`src/rtl/reg_scoreboard_if.sv`:
```
// Issue/writeback interface between decode/writeback logic and the register
// scoreboard.
//   master : decode + writeback side; drives the issue request, writeback
//            commit and flush, and receives issue_ready.
//   slave  : scoreboard side; the mirror image.
interface reg_scoreboard_if;
  logic       issue_valid;
  logic [4:0] issue_rs1;
  logic [4:0] issue_rs2;
  logic [4:0] issue_rd;
  logic       issue_uses_rs1;
  logic       issue_uses_rs2;
  logic       issue_writes_rd;
  logic       issue_ready;
  logic       wb_valid;
  logic [4:0] wb_rd;
  logic       flush;

  modport master (
    output issue_valid, issue_rs1, issue_rs2, issue_rd,
    output issue_uses_rs1, issue_uses_rs2, issue_writes_rd,
    output wb_valid, wb_rd, flush,
    input  issue_ready
  );

  modport slave (
    input  issue_valid, issue_rs1, issue_rs2, issue_rd,
    input  issue_uses_rs1, issue_uses_rs2, issue_writes_rd,
    input  wb_valid, wb_rd, flush,
    output issue_ready
  );
endinterface

```
`src/rtl/reg_scoreboard.sv`:
```
// Issue-stage register scoreboard for a 32x32 register file.
// It tracks the registers that have a write pending, and stalls issue on
// RAW and WAW hazards or when too many writes are outstanding.
//   clk          : rising-edge clock
//   reset_n      : asynchronous active-low reset
//   sb           : issue/writeback/flush bundle (slave side)
//   busy_mask    : registered pending-write bit per register (bit 0 always 0)
//   inflight     : number of outstanding register writes
//   stall_cycles : saturating count of cycles with a request that was not granted
//   protocol_err : sticky; set when a writeback targets a register that is not busy
module reg_scoreboard #(
  parameter int MAX_INFLIGHT = 4,
  parameter int STALL_W      = 16
) (
  input  logic               clk,
  input  logic               reset_n,
  reg_scoreboard_if.slave    sb,
  output logic [31:0]        busy_mask,
  output logic [3:0]         inflight,
  output logic [STALL_W-1:0] stall_cycles,
  output logic               protocol_err
);

  logic        raw;
  logic        waw;
  logic        full;
  logic        fire;
  logic        inc;
  logic        dec;
  logic        wb_err;
  logic        stall_event;
  logic [31:0] set_vec;
  logic [31:0] clr_vec;

  // The hazard check looks only at registered state. A writeback in this
  // cycle does not release its register until the following cycle, because
  // the register file itself only takes the write on this edge.
  always_comb begin
    raw  = (sb.issue_uses_rs1 & busy_mask[sb.issue_rs1]) |
           (sb.issue_uses_rs2 & busy_mask[sb.issue_rs2]);
    waw  = sb.issue_writes_rd & busy_mask[sb.issue_rd];
    full = sb.issue_writes_rd & (inflight == 4'(MAX_INFLIGHT));
  end

  // reset_n gates issue_ready so decode sees no grant while reset is held.
  assign sb.issue_ready = reset_n & ~raw & ~waw & ~full & ~sb.flush;

  // x0 is never tracked, so issue to rd=0 and writeback of rd=0 are both
  // no-ops. A writeback to a register that is not busy is a protocol error
  // and leaves the state unchanged.
  always_comb begin
    fire        = sb.issue_valid & sb.issue_ready;
    inc         = fire & sb.issue_writes_rd & (sb.issue_rd != 5'd0);
    dec         = sb.wb_valid & (sb.wb_rd != 5'd0) & busy_mask[sb.wb_rd];
    wb_err      = sb.wb_valid & (sb.wb_rd != 5'd0) & ~busy_mask[sb.wb_rd];
    stall_event = sb.issue_valid & ~sb.issue_ready;
    set_vec     = inc ? (32'd1 << sb.issue_rd) : 32'd0;
    clr_vec     = dec ? (32'd1 << sb.wb_rd) : 32'd0;
  end

  // The WAW check guarantees that set_vec and clr_vec never overlap, so
  // clearing and then setting yields the correct result. Flush overrides
  // everything else that happens in the same cycle.
  always_ff @(posedge clk or negedge reset_n) begin
    if (!reset_n) begin
      busy_mask <= 32'd0;
      inflight  <= 4'd0;
    end else if (sb.flush) begin
      busy_mask <= 32'd0;
      inflight  <= 4'd0;
    end else begin
      busy_mask <= ((busy_mask & ~clr_vec) | set_vec) & ~32'd1;
      inflight  <= inflight + {3'd0, inc} - {3'd0, dec};
    end
  end

  // A writeback that arrives during a flush is killed along with the rest,
  // so it cannot raise the error.
  always_ff @(posedge clk or negedge reset_n) begin
    if (!reset_n) begin
      protocol_err <= 1'b0;
    end else if (!sb.flush && wb_err) begin
      protocol_err <= 1'b1;
    end
  end

  // The counter includes flush cycles, because a request held during flush
  // counts as stalled. It sticks at all-ones instead of wrapping.
  always_ff @(posedge clk or negedge reset_n) begin
    if (!reset_n) begin
      stall_cycles <= '0;
    end else if (stall_event && (stall_cycles != {STALL_W{1'b1}})) begin
      stall_cycles <= stall_cycles + STALL_W'(1);
    end
  end

endmodule

```
`src/flat_wrapper.sv`:
```
// flat-port wrapper written by rule: the top's interface ports become plain ports
module reg_scoreboard_flat 
#(
  parameter int MAX_INFLIGHT = 4,
  parameter int STALL_W      = 16
)
  (clk, reset_n, busy_mask, inflight, stall_cycles, protocol_err, sb_issue_valid, sb_issue_rs1, sb_issue_rs2, sb_issue_rd, sb_issue_uses_rs1, sb_issue_uses_rs2, sb_issue_writes_rd, sb_wb_valid, sb_wb_rd, sb_flush, sb_issue_ready);
  reg_scoreboard_if sb_i ();
  input  logic clk;
  input  logic reset_n;
  output logic [31:0] busy_mask;
  output logic [3:0] inflight;
  output logic [STALL_W-1:0] stall_cycles;
  output logic protocol_err;
  input wire logic [$bits(sb_i.issue_valid)-1:0] sb_issue_valid;
  input wire logic [$bits(sb_i.issue_rs1)-1:0] sb_issue_rs1;
  input wire logic [$bits(sb_i.issue_rs2)-1:0] sb_issue_rs2;
  input wire logic [$bits(sb_i.issue_rd)-1:0] sb_issue_rd;
  input wire logic [$bits(sb_i.issue_uses_rs1)-1:0] sb_issue_uses_rs1;
  input wire logic [$bits(sb_i.issue_uses_rs2)-1:0] sb_issue_uses_rs2;
  input wire logic [$bits(sb_i.issue_writes_rd)-1:0] sb_issue_writes_rd;
  input wire logic [$bits(sb_i.wb_valid)-1:0] sb_wb_valid;
  input wire logic [$bits(sb_i.wb_rd)-1:0] sb_wb_rd;
  input wire logic [$bits(sb_i.flush)-1:0] sb_flush;
  output wire logic [$bits(sb_i.issue_ready)-1:0] sb_issue_ready;
  assign sb_i.issue_valid = sb_issue_valid;
  assign sb_i.issue_rs1 = sb_issue_rs1;
  assign sb_i.issue_rs2 = sb_issue_rs2;
  assign sb_i.issue_rd = sb_issue_rd;
  assign sb_i.issue_uses_rs1 = sb_issue_uses_rs1;
  assign sb_i.issue_uses_rs2 = sb_issue_uses_rs2;
  assign sb_i.issue_writes_rd = sb_issue_writes_rd;
  assign sb_i.wb_valid = sb_wb_valid;
  assign sb_i.wb_rd = sb_wb_rd;
  assign sb_i.flush = sb_flush;
  assign sb_issue_ready = sb_i.issue_ready;
  reg_scoreboard #(.MAX_INFLIGHT(MAX_INFLIGHT), .STALL_W(STALL_W)) u_core (.clk(clk), .reset_n(reset_n), .sb(sb_i), .busy_mask(busy_mask), .inflight(inflight), .stall_cycles(stall_cycles), .protocol_err(protocol_err));
endmodule
```
`config.mk`:
```
export PLATFORM = ihp-sg13g2
export DESIGN_NAME = reg_scoreboard_flat
export DESIGN_NICKNAME = d
export VERILOG_FILES = /design/src/rtl/reg_scoreboard_if.sv /design/src/rtl/reg_scoreboard.sv /design/src/flat_wrapper.sv
export SDC_FILE = /design/constraint.sdc
export NUM_CORES = 1
export LEC_CHECK = 0
export BUFFER_PORTS_ARGS = -buffer_cell sg13g2_buf_2
export CAP_MARGIN = 0
export CORE_MARGIN = 22
export CORE_UTILIZATION = 55
export DETAILED_ROUTE_END_ITERATION = 10
export PLACE_DENSITY = 0.91
export SETUP_SLACK_MARGIN = 0.02
export SYNTH_ARGS = -nofsm -noshare
export SYNTH_HDL_FRONTEND = slang
export SYNTH_SLANG_ARGS = --single-unit
```
`constraint.sdc`:
```
create_clock -name clk -period 3.6 [get_ports clk]
set_input_delay 0.36 -clock clk [delete_from_list [all_inputs] [get_ports clk]]
set_output_delay 0.36 -clock clk [all_outputs]
set_load 0.03 [all_outputs]
```
==> results of run 1 <==
per-stage QoR:
| stage | hold WS (ps) | area (µm²) | util, % |
|---|---|---|---|
| after floorplan | 358.1 | 7281 | - |
| after global placement | 276.6 | 7749 | 59.57 |
| after detailed placement | 284.4 | 7749 | 59.57 |
| after CTS | 298.5 | 7902 | 60.74 |
| after global routing | 314.8 | 7902 | 60.74 |
| final | 296.0 | 7902 | 60.74 |
area by class of cell:
type                            instances  area, µm²
Clock buffer                            9      130.6
Fill cell                             678       5108
Multi-Input combinational cell        330       4117
Tie cell                                1      7.258
Inverter                               19      105.2
Clock inverter                          4      21.77
Sequential cell                        52       2547
Timing Repair Buffer                  114      972.5
final timing paths:
path | to | cells past startpoint
max | u_core.busy_mask[22] | 12
min | u_core.protocol_err | 1
max reg2reg | u_core.busy_mask[22] | 10
min reg2reg | u_core.protocol_err | 1
max in group asynchronous | u_core.busy_mask[4] | 5
min in group asynchronous | u_core.stall_cycles[7] | 1
cell families (layout without fill, tap and decap cells):
kind of cell,Yosys count,in the layout,synth area share (%)
muxes,44,44,17.57
other,1,1,0.09968
AOI/OAI and AO/OA,80,80,11.61
buffers and inverters,54,146,8.373
xor gates and xnor gates,15,15,2.990
and+or+nand+nor,191,191,24.37
DFF,52,52,34.99
power breakdown:
part           total [mW]  switching [mW]  internal, mW
clock               0.221           0.125        0.0956
combinational       0.226           0.124         0.102
sequential          0.857          0.0275         0.829
synthesized netlist by cell type (all sizes together), types with 6 or more instances:
cell type | n | area (µm²)
a21o | 22 | 279.4
a21oi | 23 | 219.5
and2 | 14 | 127.0
buf | 35 | 504.4
dfrbpq | 52 | 2547
inv | 19 | 105.2
mux2 | 20 | 364.7
mux4 | 24 | 914.5
nand2 | 16 | 119.8
nand2b | 33 | 310.3
nand3 | 22 | 199.6
nand4 | 10 | 108.9
nor2 | 34 | 246.8
nor2b | 20 | 181.4
nor3 | 18 | 185.1
o21ai | 27 | 244.9
or2 | 6 | 54.43
xnor2 | 15 | 217.7
cell usage in the layout (no fill, tap or decap), types with 19 or more instances in the layout:
cell and count:
buf_2 80, dfrbpq_1 52, a21oi_1 21, inv_1 22, buf_1 34, o21ai_1 27, nor2b_1 20, a21o_1 22
nor2_1 34, mux2_1 19, nand2b_1 31, nand3_1 22, mux4_1 24
layer usage:
metal,vias up,global-route usage [%]
Metal1,1795,-
Metal2,1812,22.61
Metal3,173,13.72
Metal4,0,0.3213
Metal5,-,0
registers in the layout, summed over array words and instances (netlist names):
register,cells
u_core.busy_mask,31
u_core.inflight,4
u_core.protocol_err,1
u_core.stall_cycles,16
critical path, stage by stage:
cell and delay, ps:
buf_2 80, buf_1 250, mux4_1 300, mux4_1 190, or2_1 100, and4_1 100
nor4_2 220, nand3_1 300, buf_1 180, buf_1 170, or2_1 160, o21ai_1 100
==> flow_summary.ini, run 1 <==
[run_status]
outcome = completed

[sta]
finClkSkew_ps = 5.976
rsz0062_at_grt = false
finalCritPeriodShare_pct = 67.48
drv_slew = 0
drv_fanout = 0
setup_slack_ps = 1171
min_period_ps = 2429
worstMarginPinSlew_ps = 315.6
tns_ps = 0
hold_viol = 0
slew_headroom_pct = 87.41
setup_violations = 0
fmax_ghz = 0.4117

[synth]
synth_top_flop_cell = dfrbpq_1
yosysWarnings = 1
ys_seq_area_share_pct = 34.99
synth_cell_types = 37
post_synth_instance_area_mm2 = 0.007281
ys_ff_latch = 52
syn-instance-count = 437
synth_nets = 465
syn_area_per_cell_um2 = 16.66

[cells_and_area]
area_growth_pct = 8.522
n_antenna_cell = 0
layout-drive-gt1-share_pct = 18.90
post_layout_nonfiller_instances = 529
fin_nets = 555

[floorplanning]
ios = 82
well_tap_count = 0
rows = 30
coreArea_mm2 = 0.01301
die_h_um = 159.1
die_area_mm2 = 0.02530
initial_core_util_pct = 55.97
die_w_um = 159.1

[clock_network]
insertion_delay_ps = 230
cts_setup_buffers = 0
path_clk_slew_ps = 50
hold_buffers = 0
clockRootBuffer = buf_4
h-tree-depth = 3
postCtsResizedCells = 0
clockBufferDepth = 2
numClockSinks = 52
cts-buffers-inserted = 9
cts_tree = built

[setup_path]
criticalPathCategory = in -> reg
worstSetupStartpoint = sb_issue_rs1[2]
arrival_ps = 2520
required_ps = 3690
crit_path_start_kind = primary input
crit_fanout = 8
worstSetupEndpointType = flip-flop
rr_startpoint = u_core.busy_mask[10]
r2r_setup_slack_ps = 1420

[route]
antenna_left = 0
wl_per_cell_um = 32.24
vias_per_cell = 7.146
dr_total_vias = 3780
drc = 0
route.metal3.wl_mm = 7.669
wl_metal2_mm = 8.342
wirelength_mm = 17.06
drt-initial-drc-count = 359
firstDrtPassIters = 5
top_layer = Metal4
wl_metal4_mm = 1.045

[job]
cap_viol_max_count = 0

[grt]
grt_pass1_vias = 3689
grtUsageTotal_pct = 8.890
antenna_found_initial = 0
grt_pass1_wl_mm = 25.93
grt_overflow = 0
grt_max_degree = 9

[placement]
port_buffers = 80
placedCellCount = 516
post-dp-hpwl_mm = 13.63
place_congestion = 0.5823
pre_cts_ws_ps = 965.9

[power_and_ir_drop]
power_density_mw_per_mm2 = 165.0
ir_worst_vdd_mv = 2.063
p_leak_nw = 361.0
total_power_mw = 1.304

[hold_path]
min_from = u_core.protocol_err
hp-class = reg -> reg
(Power assumes the default switching activity.)
==> run 2: changes to the inputs <==
--- a/config.mk
+++ b/config.mk
@@ -5,6 +5,7 @@
 export SDC_FILE = /design/constraint.sdc
 export NUM_CORES = 1
 export LEC_CHECK = 0
+export ABC_AREA = 1
 export BUFFER_PORTS_ARGS = -buffer_cell sg13g2_buf_2
 export CAP_MARGIN = 0
 export CORE_MARGIN = 22
==> constraint.sdc (replaced) <==
create_clock -name clk -period 2.3 [get_ports clk]
set_input_delay 0.23 -clock clk [delete_from_list [all_inputs] [get_ports clk]]
set_output_delay 0.23 -clock clk [all_outputs]
set_load 0.03 [all_outputs]
==> flow_summary.ini, run 2 <==
[setup_path]
rr_startpoint = u_core.stall_cycles[0]
path_common_cell = nand2_2
max_stage_delay_ps = 240
crit_path_start_kind = flip-flop
worstSetupEndpointType = flip-flop
crit_fanout = 8
arrival_ps = 2070
reg2reg_depth = 18
required_ps = 2410
cp_slowest_cell = dfrbpq_1
criticalPathCategory = reg -> reg
worstSetupStartpoint = u_core.stall_cycles[0]
path_cells = nand3_1 > nor2b_2 > nand2_2 > nor2_2 > nand2_2 > nor2b_2 > nand2_2 > nor2b_2 > nand2_2 > nor2_2 > nand2_2 > nor2b_2 > nand3_1 > nand2_1 > buf_1 > inv_4 > nand2_1 > xnor2_1

[floorplanning]
ios = 82
die_w_um = 161.9
initial_core_util_pct = 55.52
coreArea_mm2 = 0.01378
die_area_mm2 = 0.02623
die_h_um = 161.9
well_tap_count = 0
rows = 31

[clock_network]
cts_setup_buffers = 0
insertion_delay_ps = 230
cts_tree = built
path_clk_slew_ps = 50
postCtsResizedCells = 0
numClockSinks = 52
clockBufferDepth = 2
hold_buffers = 0
cts-buffers-inserted = 9
clockRootBuffer = buf_4
h-tree-depth = 3

[job]
cap_viol_max_count = 0

[route]
wl_metal4_mm = 2.350
firstDrtPassIters = 5
wl_per_cell_um = 27.02
wirelength_mm = 20.24
wl_metal2_mm = 9.488
drt-initial-drc-count = 423
drc = 0
route.metal3.wl_mm = 8.301
dr_total_vias = 4950
antenna_left = 0
vias_per_cell = 6.609

[sta]
drv_fanout = 0
worstMarginPinSlew_ps = 298.5
tns_ps = 0
fmax_ghz = 0.5098
slew_headroom_pct = 88.10
finClkSkew_ps = 3.711
min_period_ps = 1961
finalCritPeriodShare_pct = 85.28
rsz0062_at_grt = false
setup_violations = 0
hold_viol = 0
drv_slew = 0

[run_status]
outcome = completed

[synth]
synth.top_cells.by_count = 125 x nand2_1, 110 x nand3_1, 57 x a21oi_1
yosysWarnings = 1
post_synth_instance_area_mm2 = 0.007651
ys_ff_latch = 52
synth.largest_area_cell = dfrbpq_1
synthTopCellsByArea = dfrbpq_1 33%, nand3_1 13%, nand2_1 12%
ys_seq_area_share_pct = 33.29
syn-instance-count = 640
yosysMostFrequentCell = nand2_1
syn_area_per_cell_um2 = 11.96
synth_top_area_share_pct = 33.29
synth_top_flop_cell = dfrbpq_1
synth_nets = 668
synth_cell_types = 28

[cells_and_area]
seqCellArea_mm2 = 0.002547
multi_input_area_mm2 = 0.004298
final_common_cell = nand2_1
n_fill_cell = 797
layout-drive-gt1-share_pct = 18.16
area_growth_pct = 11.00
final_cell_mix = 125 x nand2_1, 110 x nand3_1, 83 x buf_2, 57 x a21oi_1, 53 x inv_1
top_register = u_core.busy_mask
fin_nets = 775
n_antenna_cell = 0
largest_register_ffs = 31
reg_top3 = u_core.busy_mask (31), u_core.stall_cycles (16), u_core.inflight (4)

[grt]
antenna_found_initial = 0
grtUsageTotal_pct = 10.36
grt_max_degree = 9
grt_pass1_wl_mm = 31.27
grt_pass1_vias = 4699
grt_overflow = 0

[power_and_ir_drop]
p_leak_nw = 357.5
power_density_mw_per_mm2 = 255.0
ir_worst_vdd_mv = 4.397
total_power_mw = 2.166

[hold_path]
hold_depth = 2
min_from = sb_flush
hp-class = in -> reg

[placement]
place_congestion = 0.6296
post-dp-hpwl_mm = 16.90
port_buffers = 80
[run 2: cell types whose count changed after synthesis, moves of 22 or more]
| cell | delta |
|---|---|
| inv_1 | +31 |
| mux4_1 | -24 |
| a21oi_1 | +36 |
| nand2_1 | +110 |
| nand2b_1 | -23 |
| nand3_1 | +88 |
| a21o_1 | -22 |
[run 2: cell families after synthesis]
family	after synthesis	share of synthesized area [%]
and+or+nand+nor	372	41.29
AOI/OAI and AO/OA	101	12.05
buffers and inverters	99	10.43
DFF	52	33.29
xor gates and xnor gates	15	2.846
other	1	0.09486
[run 2: metrics by stage]
step	std cells	cell area, µm²	util (%)	hold slack (ps)	setup slack, ps
after global routing	749	8493	61.63	159.4	155.2
after floorplan	640	7651	-	327.0	658.6
after global placement	736	8341	60.53	276.2	387.1
final	749	8493	61.63	177.4	338.6
after CTS	749	8493	61.63	166.9	347.7
after detailed placement	736	8341	60.53	277.5	234.0
[run 2: area by class of cell]
class	count	area share [%]
multi-input cells	488	50.61
flip-flops and latches	52	29.99
repair buffers	135	13.31
inverters	60	4.209
clock buffers	9	1.538
clock inverters	4	0.2564
tie cells	1	0.08545
[run 2: final timing paths]
check                                               end  slack, ps
worst max-delay path            u_core.stall_cycles[10]        340
min in group asynchronous       u_core.stall_cycles[11]        210
worst min-delay path               u_core.busy_mask[21]        180
worst max register to register  u_core.stall_cycles[10]        340
worst min register to register      u_core.protocol_err        290
max in group asynchronous           u_core.busy_mask[5]       1360
[run 2: where the power goes]
part           switching, mW  internal [mW]  total [mW]
registers             0.0482           1.32        1.37
clock network          0.189          0.149       0.338
logic                  0.289          0.172       0.461
total                  0.527           1.64        2.17
[run 2: per-layer routing]
layer	track usage (%)	share of wire [%]	up-vias
Metal1	-	-	2356
Metal2	27.10	47	2205
Metal3	14.87	41	374
Metal4	1.099	12	15
Metal5	0	0.49	-
[run 2: worst max-delay path: cells and delay by family (launching register included)]
| kind | cells | cell delay (ps) |
|---|---|---|
| xor gates and xnor gates | 1 | 90 |
| buffers and inverters | 2 | 300 |
| DFF | 1 | 240 |
| and+or+nand+nor | 15 | 1210 |
==> run 3: changes to the inputs <==
--- a/config.mk
+++ b/config.mk
@@ -11,6 +11,7 @@
 export CORE_MARGIN = 22
 export CORE_UTILIZATION = 55
 export DETAILED_ROUTE_END_ITERATION = 10
+export GPL_TIMING_DRIVEN = 0
 export PLACE_DENSITY = 0.91
 export SETUP_SLACK_MARGIN = 0.02
 export SYNTH_ARGS = -nofsm -noshare
==> flow_summary.ini, run 3 (synthesis gave the netlist of run 2 again) <==
[grt]
grtUsageTotal_pct = 10.53
grt_pass1_vias = 4671
antenna_found_initial = 0
grt_max_degree = 9
grt_overflow = 0
grt_pass1_wl_mm = 31.48

[cells_and_area]
area_growth_pct = 14.54
largest_register_ffs = 31
reg_top3 = u_core.busy_mask (31), u_core.stall_cycles (16), u_core.inflight (4)
n_antenna_cell = 0
n_fill_cell = 769
post_layout_nonfiller_instances = 768
final_cell_mix = 125 x nand2_1, 110 x nand3_1, 80 x buf_2, 66 x buf_1, 57 x a21oi_1
fin_nets = 794
layout-drive-gt1-share_pct = 18.36
final_common_cell = nand2_1
top_register = u_core.busy_mask

[route]
drc = 0
antenna_left = 0
wl_metal2_mm = 9.590
dr_total_vias = 5107
drt-initial-drc-count = 532
wl_per_cell_um = 27.08
route.metal3.wl_mm = 8.432
vias_per_cell = 6.650
wirelength_mm = 20.80
firstDrtPassIters = 4
wl_metal4_mm = 2.562

[setup_path]
rr_startpoint = u_core.stall_cycles[0]
criticalPathCategory = in -> reg
cpLargestDelayFamily = buffers and inverters
r2r-end = u_core.stall_cycles[8]
arrival_ps = 2250
cp_slowest_cell = buf_1
worst-path-buf-inv = 9
required_ps = 2410
worstSetupEndpointType = flip-flop
crit_path_start_kind = primary input
path_common_cell = nand2_1
path_cells = buf_2 > buf_4 > buf_1 > buf_4 > buf_1 > a21oi_1 > o21ai_1 > nand3_1 > nand3_1 > nand3_1 > nand2_1 > nand2_1 > nor2b_1 > nand2_1 > inv_1 > nor2b_2 > nand2_1 > buf_8 > buf_1 > inv_4 > nand2_1 > xnor2_1
max_stage_delay_ps = 200
crit_fanout = 8
reg2reg_depth = 19
r2r_setup_slack_ps = 240

[clock_network]
h-tree-depth = 3
cts-buffers-inserted = 9
cts_tree = built
numClockSinks = 52
clockBufferDepth = 2
insertion_delay_ps = 240
path_clk_slew_ps = 50
postCtsResizedCells = 0
clockRootBuffer = buf_4

[hold_path]
hold_depth = 2
holdPathEnd = u_core.busy_mask[31]
min_from = sb_flush
hp-class = in -> reg

[power_and_ir_drop]
p_leak_nw = 352.5
total_power_mw = 2.193
ir_worst_vdd_mv = 3.833
power_density_mw_per_mm2 = 250.3

[sta]
hold_slack_ps = 231.2
hold_viol = 0
drv_fanout = 0
drv_slew = 0
worstMarginPinSlew_ps = 283.5
rsz0062_at_grt = false
slew_headroom_pct = 88.69
setup_violations = 0
finClkSkew_ps = 5.791
min_period_ps = 2134
setup_slack_ps = 165.6
finalCritPeriodShare_pct = 92.80
tns_ps = 0
fmax_ghz = 0.4685

[floorplanning]
die_h_um = 161.9
well_tap_count = 0
ios = 82
die_area_mm2 = 0.02623
coreArea_mm2 = 0.01378
die_w_um = 161.9
rows = 31
initial_core_util_pct = 55.52

[placement]
place_congestion = 0.5843
placedCellCount = 754
port_buffers = 69
pre_cts_ws_ps = -98.14
post-dp-hpwl_mm = 17.27

[job]
cap_viol_max_count = 0

[run_status]
outcome = completed
[run 3: routing by layer]
metal   share of wire (%)  vias up  GRT usage, %
Metal5                1.0        -        0.1350
Metal4                 12       17        0.8901
Metal3                 41      430         15.00
Metal2                 46     2254         27.77
Metal1                  -     2406             -
[run 3: worst max path at each step]
stage / from / end / slack [ps] / depth (start not counted)
finish: sb_issue_rs2[2] / u_core.stall_cycles[8] / 170 / 22
global route: sb_issue_rs2[2] / u_core.stall_cycles[8] / 30 / 22
CTS: sb_issue_rs2[2] / u_core.busy_mask[28] / 150 / 19
detailed placement: sb_issue_rs2[2] / u_core.busy_mask[28] / -100 / 19
global placement: reset_n / u_core.busy_mask[13] / 240 / 9
floorplan: u_core.stall_cycles[0] / u_core.stall_cycles[12] / 660 / 18
[run 3: layout make-up]
class | instances | area, µm² | share of cell area (%)
clock inverter | 4 | 21.77 | 0.2484
inverter | 60 | 357.4 | 4.079
buffer | 39 | 440.9 | 5.031
sequential | 52 | 2547 | 29.07
multi-input combinational | 488 | 4298 | 49.05
clock buffer | 9 | 130.6 | 1.491
tie | 1 | 7.258 | 0.08282
timing repair buffer | 115 | 959.8 | 10.95
[run 3: what timing repair did]
action                                  4_1_cts  5_1_grt
endpoints found under the setup margin        0        4
hold buffers                                  0        0
setup buffers                                 0        1
[run 3: power breakdown]
| part | internal (mW) | switching [mW] |
|---|---|---|
| logic | 0.187 | 0.296 |
| clock network | 0.150 | 0.198 |
| registers | 1.32 | 0.0454 |
| total | 1.65 | 0.539 |
[run 3: through the flow]
stage	utilization [%]	cell area, µm²
6_report	63.59	8764
3_5_place_dp	62.44	8604
2_1_floorplan	-	7651
3_3_place_gp	60.07	8277
4_1_cts	63.54	8756
5_1_grt	63.59	8764
